[config.mk]
export PLATFORM = asap7
export DESIGN_NAME = gf_div8_seq_flat
export DESIGN_NICKNAME = d
export VERILOG_FILES = /design/src/rtl/gf_div8_seq_if.sv /design/src/rtl/gf_div8_seq.sv /design/src/flat_wrapper.sv
export SDC_FILE = /design/constraint.sdc
export NUM_CORES = 1
export LEC_CHECK = 0
export CAP_MARGIN = 10
export CORE_MARGIN = 1.5
export CORE_UTILIZATION = 39
export CORNER = TC
export CTS_CLUSTER_DIAMETER = 10
export CTS_CLUSTER_SIZE = 40
export DETAILED_ROUTE_END_ITERATION = 7
export DONT_BUFFER_PORTS = 1
export RECOVER_POWER = 100
export SLEW_MARGIN = 20
export SYNTH_ARGS = -nofsm -noshare
export SYNTH_HDL_FRONTEND = slang
export SYNTH_SLANG_ARGS = --single-unit
[constraint.sdc]
# times in ps, capacitances in fF
create_clock -name clk -period 530 [get_ports clk]
set_clock_uncertainty 10 [all_clocks]
set_input_delay 106 -clock clk [delete_from_list [all_inputs] [get_ports clk]]
set_output_delay 106 -clock clk [all_outputs]
set_load 1 [all_outputs]
[src/rtl/gf_div8_seq_if.sv]
// Handshake bundle between a GF(2^8) divider and its producer/consumer.
// slave  : divider side (accepts n/d, presents q/div_by_zero).
// master : environment side (drives operands, consumes the result).
interface gf_div8_seq_if;
    logic       in_valid;     // operand pair on n/d is valid
    logic       in_ready;     // divider can accept operands
    logic [7:0] n;            // dividend, bit i = coefficient of x^i
    logic [7:0] d;            // divisor, same ordering
    logic       out_valid;    // q / div_by_zero valid
    logic       out_ready;    // consumer accepts the result
    logic [7:0] q;            // quotient n * d^-1
    logic       div_by_zero;  // captured divisor was zero

    modport slave (
        input  in_valid, n, d, out_ready,
        output in_ready, out_valid, q, div_by_zero
    );

    modport master (
        output in_valid, n, d, out_ready,
        input  in_ready, out_valid, q, div_by_zero
    );
endinterface

[src/rtl/gf_div8_seq.sv]
// Sequential GF(2^8) divider q = n * d^-1 (poly 0x11D) using one shared multiplier.
// Latency: 8 cycles from accept to out_valid; next accept no sooner than 10 cycles after.
// Backpressure: result held in DONE until out_ready; in_ready only while idle.
// Ports: clk, rst_n (async active-low), io (slave modport: in_valid/in_ready/n/d,
//        out_valid/out_ready/q/div_by_zero).
module gf_div8_seq #(
    parameter logic [7:0] POLY = 8'h1D
) (
    input  logic         clk,
    input  logic         rst_n,
    gf_div8_seq_if.slave io
);

    typedef enum logic [1:0] {
        S_IDLE = 2'd0,
        S_EXP  = 2'd1,
        S_MUL  = 2'd2,
        S_DONE = 2'd3
    } state_t;

    // Shift-and-add carry-less multiply with reduction folded into each shift.
    function automatic logic [7:0] gf_mul(input logic [7:0] a, input logic [7:0] b);
        logic [7:0] p;
        logic [7:0] x;
        p = 8'h00;
        x = a;
        for (int i = 0; i < 8; i++) begin
            if (b[i]) p = p ^ x;
            x = x[7] ? ({x[6:0], 1'b0} ^ POLY) : {x[6:0], 1'b0};
        end
        return p;
    endfunction

    // Squaring is linear over GF(2): spread bits to even positions, then fold
    // the high terms back down. With a constant POLY this is pure XOR logic.
    function automatic logic [7:0] gf_sq(input logic [7:0] a);
        logic [14:0] w;
        w = 15'd0;
        for (int i = 0; i < 8; i++) begin
            w[2*i] = a[i];
        end
        for (int k = 14; k >= 8; k--) begin
            if (w[k]) begin
                w[k] = 1'b0;
                w    = w ^ (15'(POLY) << (k - 8));
            end
        end
        return w[7:0];
    endfunction

    state_t     state_q, state_d;
    logic [7:0] nr_q,   nr_d;
    logic [7:0] t_q,    t_d;
    logic [7:0] acc_q,  acc_d;
    logic [2:0] cnt_q,  cnt_d;
    logic [7:0] quot_q, quot_d;
    logic       dz_q,   dz_d;

    logic [7:0] t_sq;
    logic [7:0] mul_a;
    logic [7:0] mul_b;
    logic [7:0] mul_p;

    always_ff @(posedge clk or negedge rst_n) begin
        if (!rst_n) begin
            state_q <= S_IDLE;
            nr_q    <= 8'h00;
            t_q     <= 8'h00;
            acc_q   <= 8'h00;
            cnt_q   <= 3'd0;
            quot_q  <= 8'h00;
            dz_q    <= 1'b0;
        end else begin
            state_q <= state_d;
            nr_q    <= nr_d;
            t_q     <= t_d;
            acc_q   <= acc_d;
            cnt_q   <= cnt_d;
            quot_q  <= quot_d;
            dz_q    <= dz_d;
        end
    end

    // Single multiplier: (acc, t^2) while exponentiating, (nr, acc) for the final product.
    always_comb begin
        t_sq  = gf_sq(t_q);
        mul_a = nr_q;
        mul_b = acc_q;
        if (state_q == S_EXP) begin
            mul_a = acc_q;
            mul_b = t_sq;
        end
        mul_p = gf_mul(mul_a, mul_b);
    end

    always_comb begin
        state_d = state_q;
        nr_d    = nr_q;
        t_d     = t_q;
        acc_d   = acc_q;
        cnt_d   = cnt_q;
        quot_d  = quot_q;
        dz_d    = dz_q;
        case (state_q)
            S_IDLE: begin
                if (io.in_valid) begin
                    nr_d    = io.n;
                    t_d     = io.d;
                    acc_d   = 8'h01;
                    dz_d    = (io.d == 8'h00);
                    cnt_d   = 3'd0;
                    state_d = S_EXP;
                end
            end
            S_EXP: begin
                // acc accumulates d^2 * d^4 * ... * d^128 = d^254 = d^-1.
                t_d   = t_sq;
                acc_d = mul_p;
                cnt_d = cnt_q + 3'd1;
                if (cnt_q == 3'd6) state_d = S_MUL;
            end
            S_MUL: begin
                quot_d  = mul_p;
                state_d = S_DONE;
            end
            S_DONE: begin
                if (io.out_ready) state_d = S_IDLE;
            end
            default: state_d = S_IDLE;
        endcase
    end

    assign io.in_ready    = (state_q == S_IDLE);
    assign io.out_valid   = (state_q == S_DONE);
    assign io.q           = quot_q;
    assign io.div_by_zero = dz_q;

endmodule

[src/flat_wrapper.sv]
// flat-port wrapper written by rule: the top's interface ports become plain ports
module gf_div8_seq_flat 
#(
    parameter logic [7:0] POLY = 8'h1D
)
  (clk, rst_n, io_in_valid, io_n, io_d, io_out_ready, io_in_ready, io_out_valid, io_q, io_div_by_zero);
  gf_div8_seq_if io_i ();
  input  logic clk;
  input  logic rst_n;
  input wire logic [$bits(io_i.in_valid)-1:0] io_in_valid;
  input wire logic [$bits(io_i.n)-1:0] io_n;
  input wire logic [$bits(io_i.d)-1:0] io_d;
  input wire logic [$bits(io_i.out_ready)-1:0] io_out_ready;
  output wire logic [$bits(io_i.in_ready)-1:0] io_in_ready;
  output wire logic [$bits(io_i.out_valid)-1:0] io_out_valid;
  output wire logic [$bits(io_i.q)-1:0] io_q;
  output wire logic [$bits(io_i.div_by_zero)-1:0] io_div_by_zero;
  assign io_i.in_valid = io_in_valid;
  assign io_i.n = io_n;
  assign io_i.d = io_d;
  assign io_i.out_ready = io_out_ready;
  assign io_in_ready = io_i.in_ready;
  assign io_out_valid = io_i.out_valid;
  assign io_q = io_i.q;
  assign io_div_by_zero = io_i.div_by_zero;
  gf_div8_seq #(.POLY(POLY)) u_core (.clk(clk), .rst_n(rst_n), .io(io_i));
endmodule
==> flow_metrics.tcl, run 1 <==
set metrics [dict create \
    outcome "complete, no violations" \
    yosysTopAreaCell "DFFASRHQNx1" \
    vias 3900 \
    drv_cap 0 \
    gp_congestion 0.5737 \
    fin_crit_sh 0.9124 \
    die_w_um 15.44 \
    io_buffers 0 \
    grt_max_degree 39 \
    synth_most_common_cell "XNOR2x1" \
    firstDrtPassIters 3 \
    stdcell_area_sq_um 62.26 \
    crit_type "register to register" \
    yosys-top-cells-count "41 x XNOR2x1, 38 x DFFASRHQNx1, 38 x XNOR2x2, 29 x AND2x2" \
    cts_hold_buffers 0 \
    synth_cell_types 42 \
    cp-start-kind "register" \
    slew_violations 0 \
    synth_top_area_frac 0.2386 \
    synthArstFlopShare 1.000 \
    worstPathArrival_ps 511 \
    clockBufferDepth 2 \
    cts-resized-gates 0 \
    synth-main-ff-cell "DFFASRHQNx1" \
    place_area_sq_um 61.54 \
    cts_root_buffer "BUFx4" \
    nets 470 \
    routed_wl_mm 1.287 \
    path_clk_slew_ps 26 \
    hpwl_mm 1.002 \
    drcViolationCount 0 \
    rows 45 \
    fmax_mhz 2068 \
    worstPathRequired_ps 557 \
    cts_tree "built" \
    worstMarginPinSlew_ps 184.6 \
    hold_class "input port to async pin" \
    gr-total-overflow 0 \
    crit_fanout 31 \
    relSlewSlack 0.4231 \
    area_growth_syn_to_layout_pct 3.140 \
    cts_htree_levels 2 \
    setup_tns_ps 0 \
    num_antenna_cells 0 \
    avgSynthCellArea_sq_um 0.1391 \
    cts_made_buffers 5 \
    viasPerCell 7.209 \
    drt_iter0_markers 89 \
    cts_setup_buffers 0 \
    ys_warn_count 1 \
    netlist_top_cells_area "DFFASRHQNx1 24%, XNOR2x1 12%, XNOR2x2 10%, OA21x2 4.4%, AND2x2 4.2%" \
    grt_pass1_vias 3429 \
    rsz0062_at_grt "no" \
    die_y_um 15.44 \
    syn_inst 434 \
    grt_pass1_wl_mm 1.967 \
    r2r-end "u_core.acc_q[4]" \
    r2r_cells 10 \
    numClockSinks 38 \
    grt_usage 0.06468 \
    setup_viol 0 \
    hold_violations 0 \
    ys_ff_latch 38 \
    ant_nets 0 \
    clock_latency_ps 58 \
    reg2reg_from "u_core.state_q[0]" \
    drive_gt1_frac 0.3370 \
    critPathCaptureType "register" \
    rrSetupSlack_ps 46 \
    post-route-min-period_ps 483.6 \
    wl_per_cell_um 2.379 \
    yosysSeqAreaShare 0.2386 \
    syn_area_sq_um 60.36 \
    initial_core_util 0.4000 \
    die_area_sq_um 238.4 \
    coreArea_sq_um 150.9 \
    pin_count 31 \
]
==> cell families after synthesis <==
family          Yosys count  synth area share
other cells               1         0.0007246
buf+inv                  60           0.08019
compound gates          109            0.2140
flops                    38            0.2386
simple gates            127            0.1920
xor+xnor                 99            0.2744
==> layout by cell type, fill, tap and decap left out, types with 2 or more instances in the layout <==
cell,count
NAND2x1,16
AO21x1,28
OA211x2,9
AOI211x1,10
XNOR2x1,41
TIEHIx1,38
BUFx2,4
NOR2x1,28
AO221x1,2
OR3x1,9
OR2x2,12
AND2x2,29
OAI22x1,7
AND4x1,5
DFFASRHQNx1,38
AOI21x1,10
AOI22x1,2
XNOR2x2,38
AO32x1,3
OA21x2,26
OAI21x1,6
OR4x1,8
XOR2x1,6
AND3x1,14
BUFx4,5
AO211x2,3
XOR2x2,14
NAND2x2,2
INVx1,25
INVx3,2
==> flip-flops by register name, summed over array words and instances (netlist names) <==
signal                 flops
u_core.cnt_q               3
u_core.t_q                 8
u_core.state_q             2
u_core.io.div_by_zero      1
u_core.acc_q               8
u_core.io.q                8
u_core.nr_q                8
==> per-stage QoR <==
step / hold slack, ps / utilization / setup slack [ps] / cells
CTS: 12.18 / 0.4133 / 78.69 / 541
global placement: 52.02 / 0.4078 / 88.45 / 533
floorplan: 48.33 / - / 148.0 / 471
global route: 9.507 / 0.4126 / 33.33 / 541
finish: 12.77 / 0.4126 / 46.44 / 541
detailed placement: 50.54 / 0.4078 / 85.12 / 533
==> area by class of cell <==
| type | count | area [sq um] |
|---|---|---|
| timing repair buffer | 5 | 0.3791 |
| multi-input combinational | 335 | 41.07 |
| inverter | 27 | 1.283 |
| fill | 739 | 88.65 |
| tap | 90 | 2.624 |
| tie | 38 | 1.662 |
| clock buffer | 6 | 0.6853 |
| clock inverter | 2 | 0.1458 |
| sequential | 38 | 14.41 |
==> critical path: stages, from the launching register on <==
cell and delay, ps:
DFFASRHQNx1 72, INVx4 34, NAND2x2 65, BUFx2 64, AO211x2 54, AND2x2 24, XNOR2x2 36, XNOR2x1 23
XNOR2x1 26, XNOR2x1 28, OAI22x1 15
==> how the worst max path moves through the flow <==
stage	start	endpoint	slack [ps]	depth (start not counted)
floorplan	u_core.acc_q[0]	u_core.acc_q[7]	148	9
global placement	u_core.state_q[0]	u_core.acc_q[4]	88	10
detailed placement	u_core.state_q[0]	u_core.acc_q[4]	85	10
CTS	u_core.state_q[0]	u_core.acc_q[4]	79	10
global route	u_core.state_q[0]	u_core.acc_q[4]	33	10
finish	u_core.state_q[0]	u_core.acc_q[4]	46	10
==> routing by layer <==
layer	up-vias	wire length, um	global-route usage
M6	0	0	0
M4	22	122	0.01851
M5	0	26	0.01110
M1	1383	-	-
M2	2244	509	0.1550
M7	-	0	0
M3	251	629	0.1283
Power of run 1 is left out: the tool's default activity adds up to more than one toggle a clock period on the data nets, which glitch-free logic cannot reach.
==> run 2: changes to the inputs <==
BUFFER_PORTS_ARGS = -buffer_cell BUFx2_ASAP7_75t_R   (was not set)
CORE_MARGIN = not set   (was 1.5)
DONT_BUFFER_PORTS = not set   (was 1)
==> run 2 against run 1 <==
  * Design area grew 3.4%
  * Die area decreased by 13%
  * Non-clock buffer count is 30 higher
  * Critical path depth unchanged
  * Clock-buffer cell count unchanged
  * Hold slack better by 37 ps
  * Global-route usage is 0.86 points higher
  * Setup slack better by 12 ps
  * Sequential share of layout area is 0.76 points lower
  * Via count shrank 1.0%
  * First-iteration DRC count is 39% lower
  * Flip-flop and latch count stayed put
  * Largest cell class unchanged
==> flow_metrics.tcl, run 2 (synthesis results as in run 1) <==
set metrics [dict create \
    wl_m3_um 616 \
    drv_cap 0 \
    routed_wl_mm 1.245 \
    rsz0062_at_grt "no" \
    clockBufferDepth 2 \
    path_clk_slew_ps 23 \
    instances_no_fill 569 \
    worstPathRequired_ps 554 \
    cp-start-kind "register" \
    grt_max_degree 39 \
    whs_ps 49.40 \
    post-route-min-period_ps 471.3 \
    die_area_sq_um 208.5 \
    dp_cells 563 \
    initial_core_util 0.4017 \
    cts_made_buffers 5 \
    crit_fanout 31 \
    layout_commonest_cell "XNOR2x1" \
    crit_family "XOR/XNOR gates" \
    wl_m4_um 99 \
    fmax_mhz 2122 \
    fin_crit_sh 0.8892 \
    cts_setup_buffers 0 \
    die_y_um 14.44 \
    rows 45 \
    nets 500 \
    wl_per_cell_um 2.188 \
    wl_m2_um 509 \
    worstPathArrival_ps 495 \
    crit_chain "INVx4 > NAND2x2 > BUFx2 > NOR2x1 > AO32x1 > XNOR2x2 > XNOR2x1 > XNOR2x1 > XNOR2x1 > OAI22x1" \
    crit_path_max_incr_delay_ps 84 \
    worstMarginPinSlew_ps 179.3 \
    hold_class "register to register" \
    viasPerCell 6.784 \
    cts_tree "built" \
    drcViolationCount 0 \
    hpwl_um 975.5 \
    relSlewSlack 0.4398 \
    final_cell_mix "41 x XNOR2x1, 38 x XNOR2x2, 38 x DFFASRHQNx1, 38 x TIEHIx1, 32 x BUFx2" \
    grt_usage 0.07327 \
    cts_htree_levels 2 \
    clock_latency_ps 56 \
    cts-resized-gates 0 \
    utilization 0.4285 \
    critPathCaptureType "register" \
    area_growth_syn_to_layout_pct 6.667 \
    outcome "complete, no violations" \
    numClockSinks 38 \
    slew_violations 0 \
    cts_root_buffer "BUFx4" \
    grt_pass1_wl_mm 1.939 \
    gp_congestion 0.5926 \
    hold_violations 0 \
    grt_pass1_vias 3555 \
    firstDrtPassIters 4 \
    drive_gt1_frac 0.3758 \
    setup_tns_ps 0 \
    crit_slowest_cell "NAND2x2" \
    coreArea_sq_um 150.2 \
    critPathBufInv 2 \
    die_w_um 14.44 \
    cp_common_cell "XNOR2x1" \
    crit_type "register to register" \
    setup_viol 0 \
    vias 3860 \
    gr-total-overflow 0 \
    cts_hold_buffers 0 \
    pin_count 31 \
    io_buffers 30 \
    drt_iter0_markers 54 \
    num_antenna_cells 0 \
    fillCellCount 803 \
    ant_nets 0 \
]
[run 2: cell types whose count changed in the layout (fill, tap and decap cells not counted)]
cell,previous run,this run
BUFx6f,0,1
BUFx3,1,2
INVx3,2,0
BUFx2,4,32
[run 2: cell type report]
cell class	count	area, sq um	share of cell area
tap	90	2.624	0.04076
timing repair buffer	35	2.654	0.04121
clock buffer	6	0.6853	0.01064
tie	38	1.662	0.02582
sequential	38	14.41	0.2237
inverter	27	1.283	0.01993
multi-input combinational	335	41.07	0.6379
[run 2: final timing paths]
path / startpoint / endpoint / slack [ps] / depth (start not counted)
hold / removal: u_core.t_q[1] / u_core.t_q[1] / 49 / 1
hold reg to reg: u_core.t_q[1] / u_core.t_q[1] / 49 / 1
max in group asynchronous: rst_n / u_core.acc_q[4] / 406 / 1
setup / recovery: u_core.state_q[0] / u_core.acc_q[4] / 59 / 10
min in group asynchronous: rst_n / u_core.t_q[6] / 67 / 1
setup reg to reg: u_core.state_q[0] / u_core.acc_q[4] / 59 / 10
[run 2: routing by layer]
metal / vias to the layer above / global-route usage / share of wire
M3: 203 / 0.1469 / 0.49
M7: - / 0 / 0
M6: 0 / 0 / 0
M4: 19 / 0.01811 / 0.080
M1: 1443 / - / -
M5: 0 / 0.01120 / 0.016
M2: 2195 / 0.1794 / 0.41
[run 2: worst register-to-register path, delay by kind of cell, from the launching register on]
family / cells / stage delay, ps
AND/OR/NAND/NOR: 2 / 118
XOR/XNOR: 4 / 108
buffers and inverters: 2 / 88
flip-flops: 1 / 70
AO/OA/AOI/OAI: 2 / 56
[run 2: stage by stage]
stage | cell area, sq um | setup slack (ps)
floorplan | 61.98 | 148.0
global placement | 63.73 | 85.36
detailed placement | 63.73 | 82.10
CTS | 64.41 | 80.60
global route | 64.39 | 48.74
finish | 64.39 | 58.74
Power of run 2 is left out for the same reason.
==> run 3: changes to the inputs <==
BUFFER_PORTS_ARGS = not set   (was -buffer_cell BUFx2_ASAP7_75t_R)
CORE_ASPECT_RATIO = 2   (was not set)
DONT_BUFFER_PORTS = 1   (was not set)
==> run 3 against run 2 <==
  * Flip-flop and latch count unchanged
  * Via count down 3.5%
  * Utilization decreased by 1.0 points
  * Setup slack gained 22 ps
==> flow_metrics.tcl, run 3 (synthesis results as in run 1) <==
set metrics [dict create \
    drive_gt1_frac 0.3356 \
    hpwl_mm 1.069 \
    viasPerCell 6.445 \
    clockBufferDepth 2 \
    area_growth_syn_to_layout_pct 4.783 \
    outcome "complete, no violations" \
    die_area_sq_um 211.5 \
    crit_path_start "u_core.state_q[0]" \
    nets 470 \
    r2r_cells 9 \
    clock_latency_ps 57 \
    wl_per_cell_um 2.256 \
    reg2reg_from "u_core.state_q[0]" \
    r2r-end "u_core.acc_q[3]" \
    post-route-min-period_ps 448.8 \
    rows 64 \
    regArea_sq_um 14.41 \
    drv_cap 0 \
    grt_max_degree 39 \
    firstDrtPassIters 4 \
    grt_pass1_vias 3503 \
    layout_commonest_cell "XNOR2x1" \
    crit_fanout 31 \
    gp_congestion 0.5800 \
    cts_setup_buffers 0 \
    ant_nets 0 \
    worstPathArrival_ps 490 \
    cp-start-kind "register" \
    fin_crit_sh 0.8468 \
    cts_root_buffer "BUFx4" \
    die_y_um 19.59 \
    cts_made_buffers 5 \
    fillCellCount 761 \
    path_clk_slew_ps 22 \
    crit_type "register to register" \
    cts_tree "built" \
    numClockSinks 38 \
    setup_viol 0 \
    routed_wl_mm 1.304 \
    num_antenna_cells 0 \
    cts_hold_buffers 0 \
    fmax_mhz 2228 \
    hold_class "input port to async pin" \
    critPathCapture "u_core.acc_q[3]" \
    io_buffers 0 \
    initial_core_util 0.3993 \
    relSlewSlack 0.4336 \
    die_w_um 10.80 \
    grt_usage 0.07790 \
    gr-total-overflow 0 \
    setup_tns_ps 0 \
    drt_iter0_markers 71 \
    rsz0062_at_grt "no" \
    cts_htree_levels 2 \
    worstMarginPinSlew_ps 181.3 \
    hold_violations 0 \
    multi_input_area_sq_um 41.01 \
    rrSetupSlack_ps 81 \
    final_cell_mix "41 x XNOR2x1, 38 x XNOR2x2, 38 x DFFASRHQNx1, 38 x TIEHIx1, 30 x AND2x2" \
    cts-resized-gates 0 \
    slew_violations 0 \
    vias 3725 \
    critPathCaptureType "register" \
    drcViolationCount 0 \
    pin_count 31 \
    coreArea_sq_um 151.2 \
    worstPathRequired_ps 571 \
    grt_pass1_wl_mm 2.010 \
]
run 3: cell count changes in the layout (fill, tap and decap cells not counted):
cell,delta
BUFx6f,-1
BUFx2,-29
AND2x4,-1
INVx3,+1
AND2x2,+1
run 3: cell type report:
type	instances	share of cell area
clock buffers	6	0.01083
clock inverters	1	0.001153
inverters	27	0.02029
multi-input cells	335	0.6485
flip-flops and latches	38	0.2278
well taps	128	0.05901
tie cells	38	0.02628
repair buffers	5	0.006224
run 3: critical path: stages, from the launching register on:
cell and delay, ps:
DFFASRHQNx1 73, INVx4 38, AND2x2 60, AO21x1 55, XNOR2x1 46, XNOR2x2 45
AND2x2 21, XNOR2x1 23, XNOR2x1 24, AO32x2 38
run 3: layer usage:
layer / wire length (um) / share of wire / track usage / vias up
M1: - / - / - / 1373
M2: 401 / 0.31 / 0.1394 / 2173
M3: 805 / 0.62 / 0.1979 / 154
M4: 62 / 0.048 / 0.01416 / 25
M5: 34 / 0.026 / 0.01567 / 0
M6: 0 / 0 / 0 / 0
M7: 0 / 0 / 0 / -
run 3: stage by stage:
step	worst slack [ps]	hold WS, ps	cell area, sq um	std cells	utilization
floorplan	148.0	48.33	61.98	471	-
global placement	89.91	50.01	62.59	571	0.4141
detailed placement	87.81	51.69	62.59	571	0.4141
CTS	86.75	12.88	63.35	578	0.4191
global route	71.40	11.08	63.25	578	0.4184
finish	81.19	14.18	63.25	578	0.4184
run 3: worst min-delay path by stage:
stage | from | to | slack, ps | depth (start not counted)
after floorplan | u_core.t_q[1] | u_core.t_q[1] | 48 | 1
after CTS | rst_n | u_core.acc_q[6] | 13 | 0
final | rst_n | u_core.acc_q[5] | 14 | 0
after detailed placement | u_core.t_q[1] | u_core.t_q[1] | 52 | 1
after global routing | rst_n | u_core.acc_q[5] | 11 | 0
after global placement | u_core.t_q[1] | u_core.t_q[1] | 50 | 1
Power of run 3 is left out for the same reason.
